## src/rtl/addr_seq_ctrl.sv

```systemverilog
// Address-sequencing controller: drives an external loadable counter across a burst
// range, strobes each address to memory and checks the counter against its own copy.
module addr_seq_ctrl #(
  parameter int AW = 8,
  parameter int LW = AW + 1
) (
  input  logic          clk,
  input  logic          res,
  input  logic          cmd_valid,
  output logic          cmd_ready,
  input  logic [AW-1:0] cmd_start,
  input  logic [LW-1:0] cmd_len,
  input  logic          stall,
  input  logic          abort,
  input  logic [AW-1:0] CNT,
  output logic          load,
  output logic [AW-1:0] CNT_In,
  output logic          EN,
  output logic          acc_valid,
  output logic          acc_last,
  output logic          busy,
  output logic          done,
  output logic          addr_err
);

  typedef enum logic [1:0] {IDLE, LOAD, RUN, DONE} state_t;

  localparam logic [LW-1:0] MAX_LEN = LW'(2 ** AW);
  localparam logic [LW-1:0] ONE_LEN = LW'(1);

  state_t        state;
  logic [AW-1:0] start_q;
  logic [AW-1:0] exp_q;
  logic [LW-1:0] rem_q;
  logic          beat;
  logic          last;

  // A beat needs RUN with the memory side ready; abort outranks both stall and the last beat.
  assign beat      = (state == RUN) && !stall && !abort;
  assign last      = (rem_q == ONE_LEN);

  assign cmd_ready = (state == IDLE);
  assign busy      = (state != IDLE);
  assign done      = (state == DONE);
  assign load      = (state == LOAD) && !abort;
  assign CNT_In    = start_q;
  assign EN        = beat && !last;
  assign acc_valid = beat;
  assign acc_last  = beat && last;

  // EN is withheld on the final beat so the counter parks on the last address.
  always_ff @(posedge clk or negedge res) begin
    if (!res) begin
      state    <= IDLE;
      start_q  <= '0;
      rem_q    <= '0;
      exp_q    <= '0;
      addr_err <= 1'b0;
    end else begin
      case (state)
        IDLE: begin
          if (cmd_valid) begin
            start_q  <= cmd_start;
            rem_q    <= (cmd_len > MAX_LEN) ? MAX_LEN : cmd_len;
            addr_err <= 1'b0;
            state    <= (cmd_len == '0) ? DONE : LOAD;
          end
        end
        LOAD: begin
          if (abort) begin
            state <= IDLE;
          end else begin
            exp_q <= start_q;
            state <= RUN;
          end
        end
        RUN: begin
          if (abort) begin
            state <= IDLE;
          end else if (!stall) begin
            rem_q <= rem_q - ONE_LEN;
            exp_q <= exp_q + AW'(1);
            if (CNT != exp_q) addr_err <= 1'b1;
            if (last) state <= DONE;
          end
        end
        DONE: state <= IDLE;
        default: state <= IDLE;
      endcase
    end
  end

endmodule

```

## config.mk

```make
export PLATFORM = ihp-sg13g2
export DESIGN_NAME = addr_seq_ctrl
export DESIGN_NICKNAME = d
export VERILOG_FILES = /design/src/rtl/addr_seq_ctrl.sv
export SDC_FILE = /design/constraint.sdc
export NUM_CORES = 1
export LEC_CHECK = 0
export BUFFER_PORTS_ARGS = -buffer_cell sg13g2_buf_2
export CAP_MARGIN = 20
export CORE_MARGIN = 20
export CORE_UTILIZATION = 40
export CTS_CLUSTER_SIZE = 4
export DETAILED_ROUTE_END_ITERATION = 12
export PLACE_DENSITY = 0.65
export SYNTH_ARGS = -nofsm -noshare
export SYNTH_HDL_FRONTEND = slang
export SYNTH_SLANG_ARGS = --single-unit
```

## constraint.sdc

```tcl
create_clock -name clk -period 1.4 [get_ports clk]
set_clock_uncertainty 0.1 [all_clocks]
set_input_delay 0.21 -clock clk [delete_from_list [all_inputs] [get_ports clk]]
set_output_delay 0.21 -clock clk [all_outputs]
set_load 0.03 [all_outputs]
```

== Word-level counts from Yosys, hierarchy flattened ==
Cells that the tools add are included.
W data, S select, Z words.
Word-level totals
  flip-flop bits (word level): 28
  bits of input ports: 30
  output and inout bits: 16
  word-level logic and storage cells: 59
Cells by class
  $add $sub $neg: 2
  magnitude comparators: 1
  equal/unequal tests: 12
  mux-type cells: 21
  reductions and logical operators: 18
Operators by type and width (count)
  $mux W9: 4
  $mux W8: 3
  $pmux W9 S2: 1
  $pmux W8 S2: 1
  $mux W2: 6
  $eq A9 B1 Y1 const B: 1
  $gt A9 B9 Y1 const B: 1
  $logic_not A9 Y1: 1
  $sub A9 B1 Y9 const B: 1
  $add A8 B1 Y8 const B: 1
  $ne A2 B2 Y1 const B: 4
  $ne A8 B8 Y1: 1
  $pmux W2 S4: 1
  $reduce_and A4 Y1: 2
  $ne A3 B3 Y1 const B: 2
  $reduce_bool A2 Y1: 3
  $logic_and A1 B1 Y1: 5
  $reduce_and A5 Y1: 1
  $eq A2 B2 Y1 const B: 2
  $mux W1: 4
  $logic_not A1 Y1: 3
  $reduce_and A3 Y1: 1
  $eq A2 B1 Y1 const B: 1
  $logic_not A2 Y1: 1
  3 further kinds: 3

== Depth between registers and ports, before layout ==
Gate-level depths: netlist of the first run.
  depth after elaboration: 5
  mapped depth: 7
  depth with buffers taken out: 4

== Least setup slack after synthesis of the first run ==
No wires, ideal clock.
  path type: register to output
  start point: register state[1]
  end point: output EN
  arrival: 0.933 ns
  data required time: 1.090 ns
  slack: 0.157 ns
  stages on the path, launching flop included: 7
  path buffers: 2
  path through: dfrbpq_1 buf_8 nor2b_2 buf_2 nand2_1 inv_1 and2_1
Between the ends
  cells in the longest elaborated chain, start to end: 4
Ends and longest elaborated chain
  start, declared: line 31  | state_t state;
  start signal, assigned: line 66  | state <= (cmd_len == '0) ? DONE : LOAD;
  $eq A2 B2 Y1: line 39  | assign beat = (state == RUN) && !stall && !abort;
  $logic_and A1 B1 Y1 (2 in a row): line 39
  net acc_valid: line 19  | output logic acc_valid,
  $logic_and A1 B1 Y1: line 47  | assign EN = beat && !last;
  end, declared: line 18  | output logic EN,
The timed path passes the listed nets, and every way through them passes these cells.

== Worst setup path after layout of the first run ==
  start point: register rem_q[5]
  end point: output EN
Between the ends
  cells in the longest elaborated chain, start to end: 3
Ends and longest elaborated chain
  start, declared: line 34  | logic [LW-1:0] rem_q;
  start signal, assigned: line 64  | rem_q <= (cmd_len > MAX_LEN) ? MAX_LEN : cmd_len;
  start signal, assigned: line 81  | rem_q <= rem_q - ONE_LEN;
  $eq A9 B1 Y1: line 40  | assign last = (rem_q == ONE_LEN);
  $logic_not A1 Y1: line 47
  $logic_and A1 B1 Y1: line 47
Every way passes these cells.

==> impl_metrics.ini, run 1 <==
[final_layout]
nets = 305
final_area_sq_mm = 0.00372
n_fill_cell = 486
n_antenna_cell = 0
area_delta_synth_final_pct = 15.7
drive_gt1_share_pct = 20.5
post-route-util_pct = 48.0

[placed_design]
postPlaceCellArea_sq_mm = 0.00362
dp_hpwl_mm = 5.66
gp_congestion = 0.531
numPortBuffers = 45
pre_cts_ws_ns = 0.205

[pwr]
leakagePower_uw = 0.265
p_per_area_mw_per_mm2 = 686
ir_worst_vdd_mv = 6.46

[run_status]
status = complete, no violations

[critical_path]
cp_cell_sequence = or4_1 > or3_1 > and2_1 > buf_2
slowest_stage = or4_1
endpoint_kind = output port
required_ns = 1.09
start_kind = register
crit_type = reg2out
cpPeakStageDelay_ns = 0.24
crit_arrival_ns = 1.01
cp_max_fo = 4

[grt]
gr-total-overflow = 0
grt_max_degree = 9
grt_pass1_vias = 1718
track_usage_pct = 5.54
grt_pass1_wl_mm = 10.7
antenna_found_initial = 0

[die]
tap_cells = 0
initial_core_util_pct = 41.5
io_pins = 46
std_cell_rows = 23
die_w_um = 130
die_h_um = 130
die-area_sq_mm = 0.0168
coreArea_sq_mm = 0.00776

[drt]
wl_metal2_mm = 3.59
drt_iter0_drc = 114
drc = 0
routed_via_density = 6.33
dr.pass1.iters = 4
wl_metal3_mm = 3.09
num_vias = 1727
ant_nets = 0
wirelength_mm = 6.88
metal4_length_um = 201
wl_per_cell_um = 25.2

[sta]
hold_viol = 0
setup_viol = 0
fin_tns_setup_ns = 0
maxSlewViolCount = 0
worst_pin_slew_ns = 0.287
rsz0062_at_grt = no
fanout_violations = 0
finalCritPeriodShare_pct = 94.5
setup_ws_ns = 0.0773
min_period_ns = 1.32
max_slew_margin_pct = 88.5
fmax_mhz = 756

[yosys]
synth_compound_area_share_pct = 15.3
synth_comb_area_leader = simple AND/OR/NAND/NOR gates
synth.distinct_cells = 30
ys_warn_count = 1
ys_ff_latch = 28
syn_area_sq_mm = 0.00322
postSynthCellCount = 212
yosys-mux-area-fraction_pct = 4.51
synth_simple_gate_area_share_pct = 25.8
synth.net_count = 242
ys_seq_area_share_pct = 42.6
synth-xor-area-share_pct = 3.61
avgSynthCellArea_sq_um = 15.2

[clock_network]
clock_path_buffers = 2
cts.reportedPaths.clkPinSlew_ns = 0.05
cts_buffers = 5
htree_levels = 2
clock_sinks = 28
cts_root_buf = buf_4
clock_latency_ns = 0.20
cts_tree = built

[flow_run]
cap_violations = 0

[min_path]
hold_class = in2reg
## power breakdown
group          internal, uW  switching, uW  total (uW)
clock network           132            166         298
logic                   303            380         683
registers              1390            179        1570
## final cells by class
type	instances	area [sq um]	area share, %
Clock buffer	5	72.6	1.95
Multi-Input combinational cell	151	1590	42.6
Inverter	21	114	3.07
Sequential cell	28	1380	36.9
Timing Repair Buffer	68	575	15.4
## logic make-up after synthesis
kind of cell,Yosys count
XOR/XNOR,8
buffers and inverters,33
multiplexers,8
AND/OR/NAND/NOR,88
flip-flops,28
AO/OA/AOI/OAI,47
## metrics by stage
stage | hold slack [ns] | total power, uW | cells
finish | 0.0963 | 2550 | 273
global route | 0.0750 | 2680 | 273
CTS | 0.0900 | 2550 | 270
detailed placement | 0.199 | 2260 | 265
global placement | 0.194 | 2240 | 265
floorplan | 0.177 | 2030 | 212
## per-layer routing
metal   vias up  GRT usage [%]  share of wire (%)
Metal1      901              -                  -
Metal2      779           14.4                 52
Metal3       47           8.56                 45
Metal4        0              0                2.9
Metal5        -              0                  0
## Yosys cell counts, drive strengths merged
cell type  count  share of area (%)
buf           12                4.7
nand3         19                5.4
a221oi         3                1.4
nor2          11                2.5
or2            2               0.56
and4           2               0.90
xor2           8                3.6
a21oi          6                1.7
inv           21                3.6
dfrbpq        28                 43
or3            1               0.39
nor4           5                1.7
mux2           8                4.5
nand3b         4                1.6
a22oi         15                5.1
nand4          9                3.0
a21o           6                2.4
o21ai         17                4.8
nor2b          3               0.96
or4            2               0.90
and2           4                1.2
nor3           4                1.1
nand2         14                3.2
nand2b         8                2.4
## flip-flops by register name, indices dropped and copies added, names as in the netlist
signal,flops
CNT_In,8
addr_err,1
rem_q,9
state,2
exp_q,8
## cells in the final DEF, fill, tap and decap left out, drive strengths merged
master / count
nor2b: 3
inv: 21
a22oi: 15
or4: 2
dfrbpq: 28
mux2: 8
xor2: 8
and4: 2
nand3b: 4
nand2b: 8
and2: 4
a21o: 6
o21ai: 17
nor4: 5
nor3: 4
nand2: 14
or3: 1
nand3: 19
nand4: 9
a21oi: 6
buf: 73
a221oi: 3
nor2: 11
or2: 2
## final timing paths
kind,startpoint,end,slack [ns],depth (start not counted)
setup / recovery,rem_q[5],EN,0.08,4
hold / removal,cmd_start[0],CNT_In[0],0.1,2
setup reg to reg,state[1],rem_q[2],0.17,6
hold reg to reg,rem_q[8],rem_q[8],0.21,2
max in group asynchronous,res,rem_q[0],0.75,2
min in group asynchronous,res,CNT_In[3],0.14,1
## what timing repair did
item	in CTS	in global routing
gates resized for setup	0	3
pin swaps	1	2
hold buffers	0	0
setup endpoints to repair	2	2
setup buffers	0	3
endpoints found under the hold margin	0	0
## critical path, delay by kind of cell, from the launching register on
kind                   cells  cell delay [ns]
DFF                        1             0.20
and+or+nand+nor            3             0.50
buffers and inverters      1             0.11
(Power assumes the default switching activity.)
==> inputs of run 2 (changes only) <==
--- a/config.mk
+++ b/config.mk
@@ -8,10 +8,10 @@
 export BUFFER_PORTS_ARGS = -buffer_cell sg13g2_buf_2
 export CAP_MARGIN = 20
 export CORE_MARGIN = 20
-export CORE_UTILIZATION = 40
+export CORE_UTILIZATION = 50
 export CTS_CLUSTER_SIZE = 4
 export DETAILED_ROUTE_END_ITERATION = 12
-export PLACE_DENSITY = 0.65
+export PLACE_DENSITY = 0.78
 export SYNTH_ARGS = -nofsm -noshare
 export SYNTH_HDL_FRONTEND = slang
 export SYNTH_SLANG_ARGS = --single-unit
==> impl_metrics.ini, run 2 (synthesis gave the netlist of run 1 again) <==
[sta]
hold_viol = 0
holdWs_ns = 0.0977
fanout_violations = 0
worst_pin_slew_ns = 0.321
finalCritPeriodShare_pct = 95.2
setup_ws_ns = 0.0667
maxSlewViolCount = 0
max_slew_margin_pct = 87.2
setup_viol = 0
min_period_ns = 1.33
fmax_mhz = 750

[drt]
num_vias = 1702
routed_via_density = 6.26
drc = 0
wirelength_mm = 6.36
wl_metal3_mm = 3.05
metal4_length_um = 217
dr.pass1.iters = 4
highest_layer = Metal4
wl_metal2_mm = 3.09
drt_iter0_drc = 72
wl_per_cell_um = 23.4
ant_nets = 0

[min_path]
hold_class = in2reg

[critical_path]
start_kind = register
required_ns = 1.09
crit_arrival_ns = 1.02
crit_type = reg2out
endpoint_kind = output port
cp_max_fo = 4

[final_layout]
drive_gt1_share_pct = 20.6
nets = 304
most-common-layout-cells = buf_2 (46), dfrbpq_1 (27), inv_1 (21), buf_1 (21), nand3_1 (19)
n_fill_cell = 306
n_antenna_cell = 0
largest_reg_flops = 9
area_delta_synth_final_pct = 15.4
regArea_sq_mm = 0.00137
final_area_sq_mm = 0.00372
final_common_cell = buf_2
multi_input_area_sq_mm = 0.00159
largest_register = rem_q

[die]
std_cell_rows = 20
initial_core_util_pct = 53.4
die_w_um = 120
coreArea_sq_mm = 0.00602
io_pins = 46
die_h_um = 120
die-area_sq_mm = 0.0145
tap_cells = 0

[clock_network]
cts.reportedPaths.clkPinSlew_ns = 0.05
clock_sinks = 28
cts_tree = built
ctsHoldBuffers = 0
clock_path_buffers = 2
cts_buffers = 5
clock_latency_ns = 0.20
htree_levels = 2
cts_root_buf = buf_4

[pwr]
ir_worst_vdd_mv = 5.43
leakagePower_uw = 0.165
p_per_area_mw_per_mm2 = 684
finalPower_uw = 2540

[placed_design]
numPortBuffers = 45
pre_cts_ws_ns = 0.155
dp_hpwl_mm = 5.23
postPlaceCellArea_sq_mm = 0.00362
gp_congestion = 0.525

[flow_run]
cap_violations = 0

[run_status]
status = complete, no violations

[grt]
gr-total-overflow = 0
antenna_found_initial = 0
grt_max_degree = 9
grt_pass1_vias = 1698
grt_pass1_wl_mm = 10.0
track_usage_pct = 6.14
run 2: changes by cell type in the layout (fill, tap and decap cells not counted):
cell / change
buf_1: -2
buf_2: +1
dfrbpq_1: +1
dfrbpq_2: -1
run 2: critical path, stage by stage (launching register included):
cell	delay [ns]
dfrbpq_2	0.21
or4_1	0.25
or3_1	0.18
and2_1	0.09
buf_2	0.11
run 2: power breakdown:
part / switching, uW / total (uW) / internal [uW]
logic: 376 / 679 / 303
registers: 180 / 1570 / 1390
clock network: 160 / 292 / 132
run 2: final cells by class:
cell class                      count  area share [%]
Clock buffer                        5            1.95
Timing Repair Buffer               67            15.3
Inverter                           21            3.08
Multi-Input combinational cell    151            42.7
Sequential cell                    28            37.0
run 2: metrics by stage:
step                      TNS [ns]  std cells  util [%]
after floorplan                  0        212         -
after global placement           0        264      60.0
after detailed placement         0        264      60.0
after CTS                        0        269      61.2
after global routing      -0.00215        272      61.7
final                            0        272      61.7
run 2: timing repair:
| action | 4_1_cts | 5_1_grt |
|---|---|---|
| setup buffers | 0 | 3 |
| resized for setup | 0 | 2 |
| setup endpoints to repair | 0 | 2 |
run 2: metal layers:
metal	global-route usage, %	up-vias
Metal4	0.268	0
Metal3	10.2	54
Metal1	-	896
Metal2	14.7	752
Metal5	0	-
run 2: worst paths after layout:
path / end / depth (start not counted) / from / slack [ns]
max in group asynchronous: rem_q[0] / 2 / res / 0.77
setup reg to reg: exp_q[5] / 6 / state[1] / 0.11
min in group asynchronous: CNT_In[5] / 1 / res / 0.13
setup / recovery: EN / 4 / rem_q[5] / 0.07
hold reg to reg: rem_q[8] / 2 / rem_q[8] / 0.21
hold / removal: CNT_In[1] / 2 / cmd_start[1] / 0.1
==> inputs of run 3 (changes only) <==
--- a/config.mk
+++ b/config.mk
@@ -7,6 +7,7 @@
 export LEC_CHECK = 0
 export BUFFER_PORTS_ARGS = -buffer_cell sg13g2_buf_2
 export CAP_MARGIN = 20
+export CORE_ASPECT_RATIO = 0.75
 export CORE_MARGIN = 20
 export CORE_UTILIZATION = 50
 export CTS_CLUSTER_SIZE = 4
==> impl_metrics.ini, run 3 (synthesis gave the netlist of run 1 again) <==
[critical_path]
endpoint_kind = output port
required_ns = 1.09
crit_arrival_ns = 1.04
cp_max_fo = 4
regToRegSetupSlack_ns = 0.10
start_kind = register
crit_type = reg2out

[placed_design]
dp_hpwl_mm = 5.54
dpl.cell_count = 265
gp_congestion = 0.557
numPortBuffers = 45

[sta]
holdWs_ns = 0.103
fmax_mhz = 739
hold_viol = 0
setup_viol = 0
finalCritPeriodShare_pct = 96.6
fanout_violations = 0
max_slew_margin_pct = 90.3
worst_pin_slew_ns = 0.243
min_period_ns = 1.35
maxSlewViolCount = 0

[final_layout]
drive_gt1_share_pct = 20.4
final_common_cell = buf_2
n_antenna_cell = 0
most-common-layout-cells = buf_2 (45), dfrbpq_1 (27), buf_1 (23)
largest_register = rem_q
area_delta_synth_final_pct = 16.3
nets = 306
stdcell_count = 274
largest_reg_flops = 9

[pwr]
leakagePower_uw = 0.155
ir_worst_vdd_mv = 6.13
p_per_area_mw_per_mm2 = 683

[clock_network]
clock_sinks = 28
cts.reportedPaths.clkPinSlew_ns = 0.05
cts_buffers = 5
htree_levels = 2
clock_latency_ns = 0.19
clock_path_buffers = 2
cts_tree = built
cts_root_buf = buf_4

[drt]
wl_metal3_mm = 3.43
drc = 0
drt_iter0_drc = 69
metal4_length_um = 183
wl_per_cell_um = 24.8
routed_via_density = 6.22
ant_nets = 0
dr.pass1.iters = 4
wl_metal2_mm = 3.19
num_vias = 1704
wirelength_mm = 6.80

[die]
coreArea_sq_mm = 0.00592
initial_core_util_pct = 54.4
die_w_um = 133
io_pins = 46
std_cell_rows = 17
die_h_um = 109
tap_cells = 0
die-area_sq_mm = 0.0145

[min_path]
hold_class = in2reg

[grt]
grt_pass1_wl_mm = 10.7
gr-total-overflow = 0
antenna_found_initial = 0
grt_max_degree = 9
grt_pass1_vias = 1747
track_usage_pct = 6.39

[run_status]
status = complete, no violations

[flow_run]
cap_violations = 0
## run 3: path summary, 6_finish.rpt
path                              start        end  depth (start not counted)
max                            rem_q[5]         EN                          4
min                        cmd_start[7]  CNT_In[7]                          2
max reg2reg                    state[1]   exp_q[5]                          6
min reg2reg                    rem_q[8]   rem_q[8]                          2
max in group asynchronous           res   state[0]                          2
min in group asynchronous           res  CNT_In[3]                          1
## run 3: per-stage QoR
| stage | cell area [sq um] | total power [uW] | utilization (%) | setup TNS [ns] | setup WS [ns] |
|---|---|---|---|---|---|
| 4_1_cts | 3710 | 2540 | 62.7 | 0 | 0.00409 |
| 5_1_grt | 3740 | 2670 | 63.2 | -0.00275 | -0.00275 |
| 3_3_place_gp | 3640 | 2240 | 61.4 | 0 | 0.195 |
| 2_1_floorplan | 3220 | 2030 | - | 0 | 0.157 |
| 6_report | 3740 | 2560 | 63.2 | 0 | 0.0469 |
| 3_5_place_dp | 3640 | 2260 | 61.4 | 0 | 0.181 |
## run 3: layer usage
layer	GRT usage, %	part of all wire, %	vias to the layer above
Metal5	0	0	-
Metal4	0	2.7	0
Metal3	11.7	50	37
Metal2	14.1	47	761
Metal1	-	-	906
## run 3: cell type report
class | count | area, sq um
timing repair buffer | 69 | 599
fill | 316 | 2180
sequential | 28 | 1370
multi-input combinational | 151 | 1590
clock buffer | 5 | 72.6
inverter | 21 | 114
## run 3: worst max-delay path, cell delays in order, from the launching register on
cell and delay [ns]:
dfrbpq_2 0.20, or4_1 0.26, or3_1 0.19, and2_1 0.09, buf_2 0.11
## run 3: what timing repair did
| action | 4_1_cts | 5_1_grt |
|---|---|---|
| hold buffers | 0 | 0 |
| setup buffers | 0 | 4 |
| endpoints found under the setup margin | 0 | 3 |
| gates resized for setup | 0 | 2 |
## run 3: where the power goes
part	switching [uW]	internal, uW	total [uW]
Combinational	388	307	695
Sequential	179	1390	1570
Clock	162	132	294
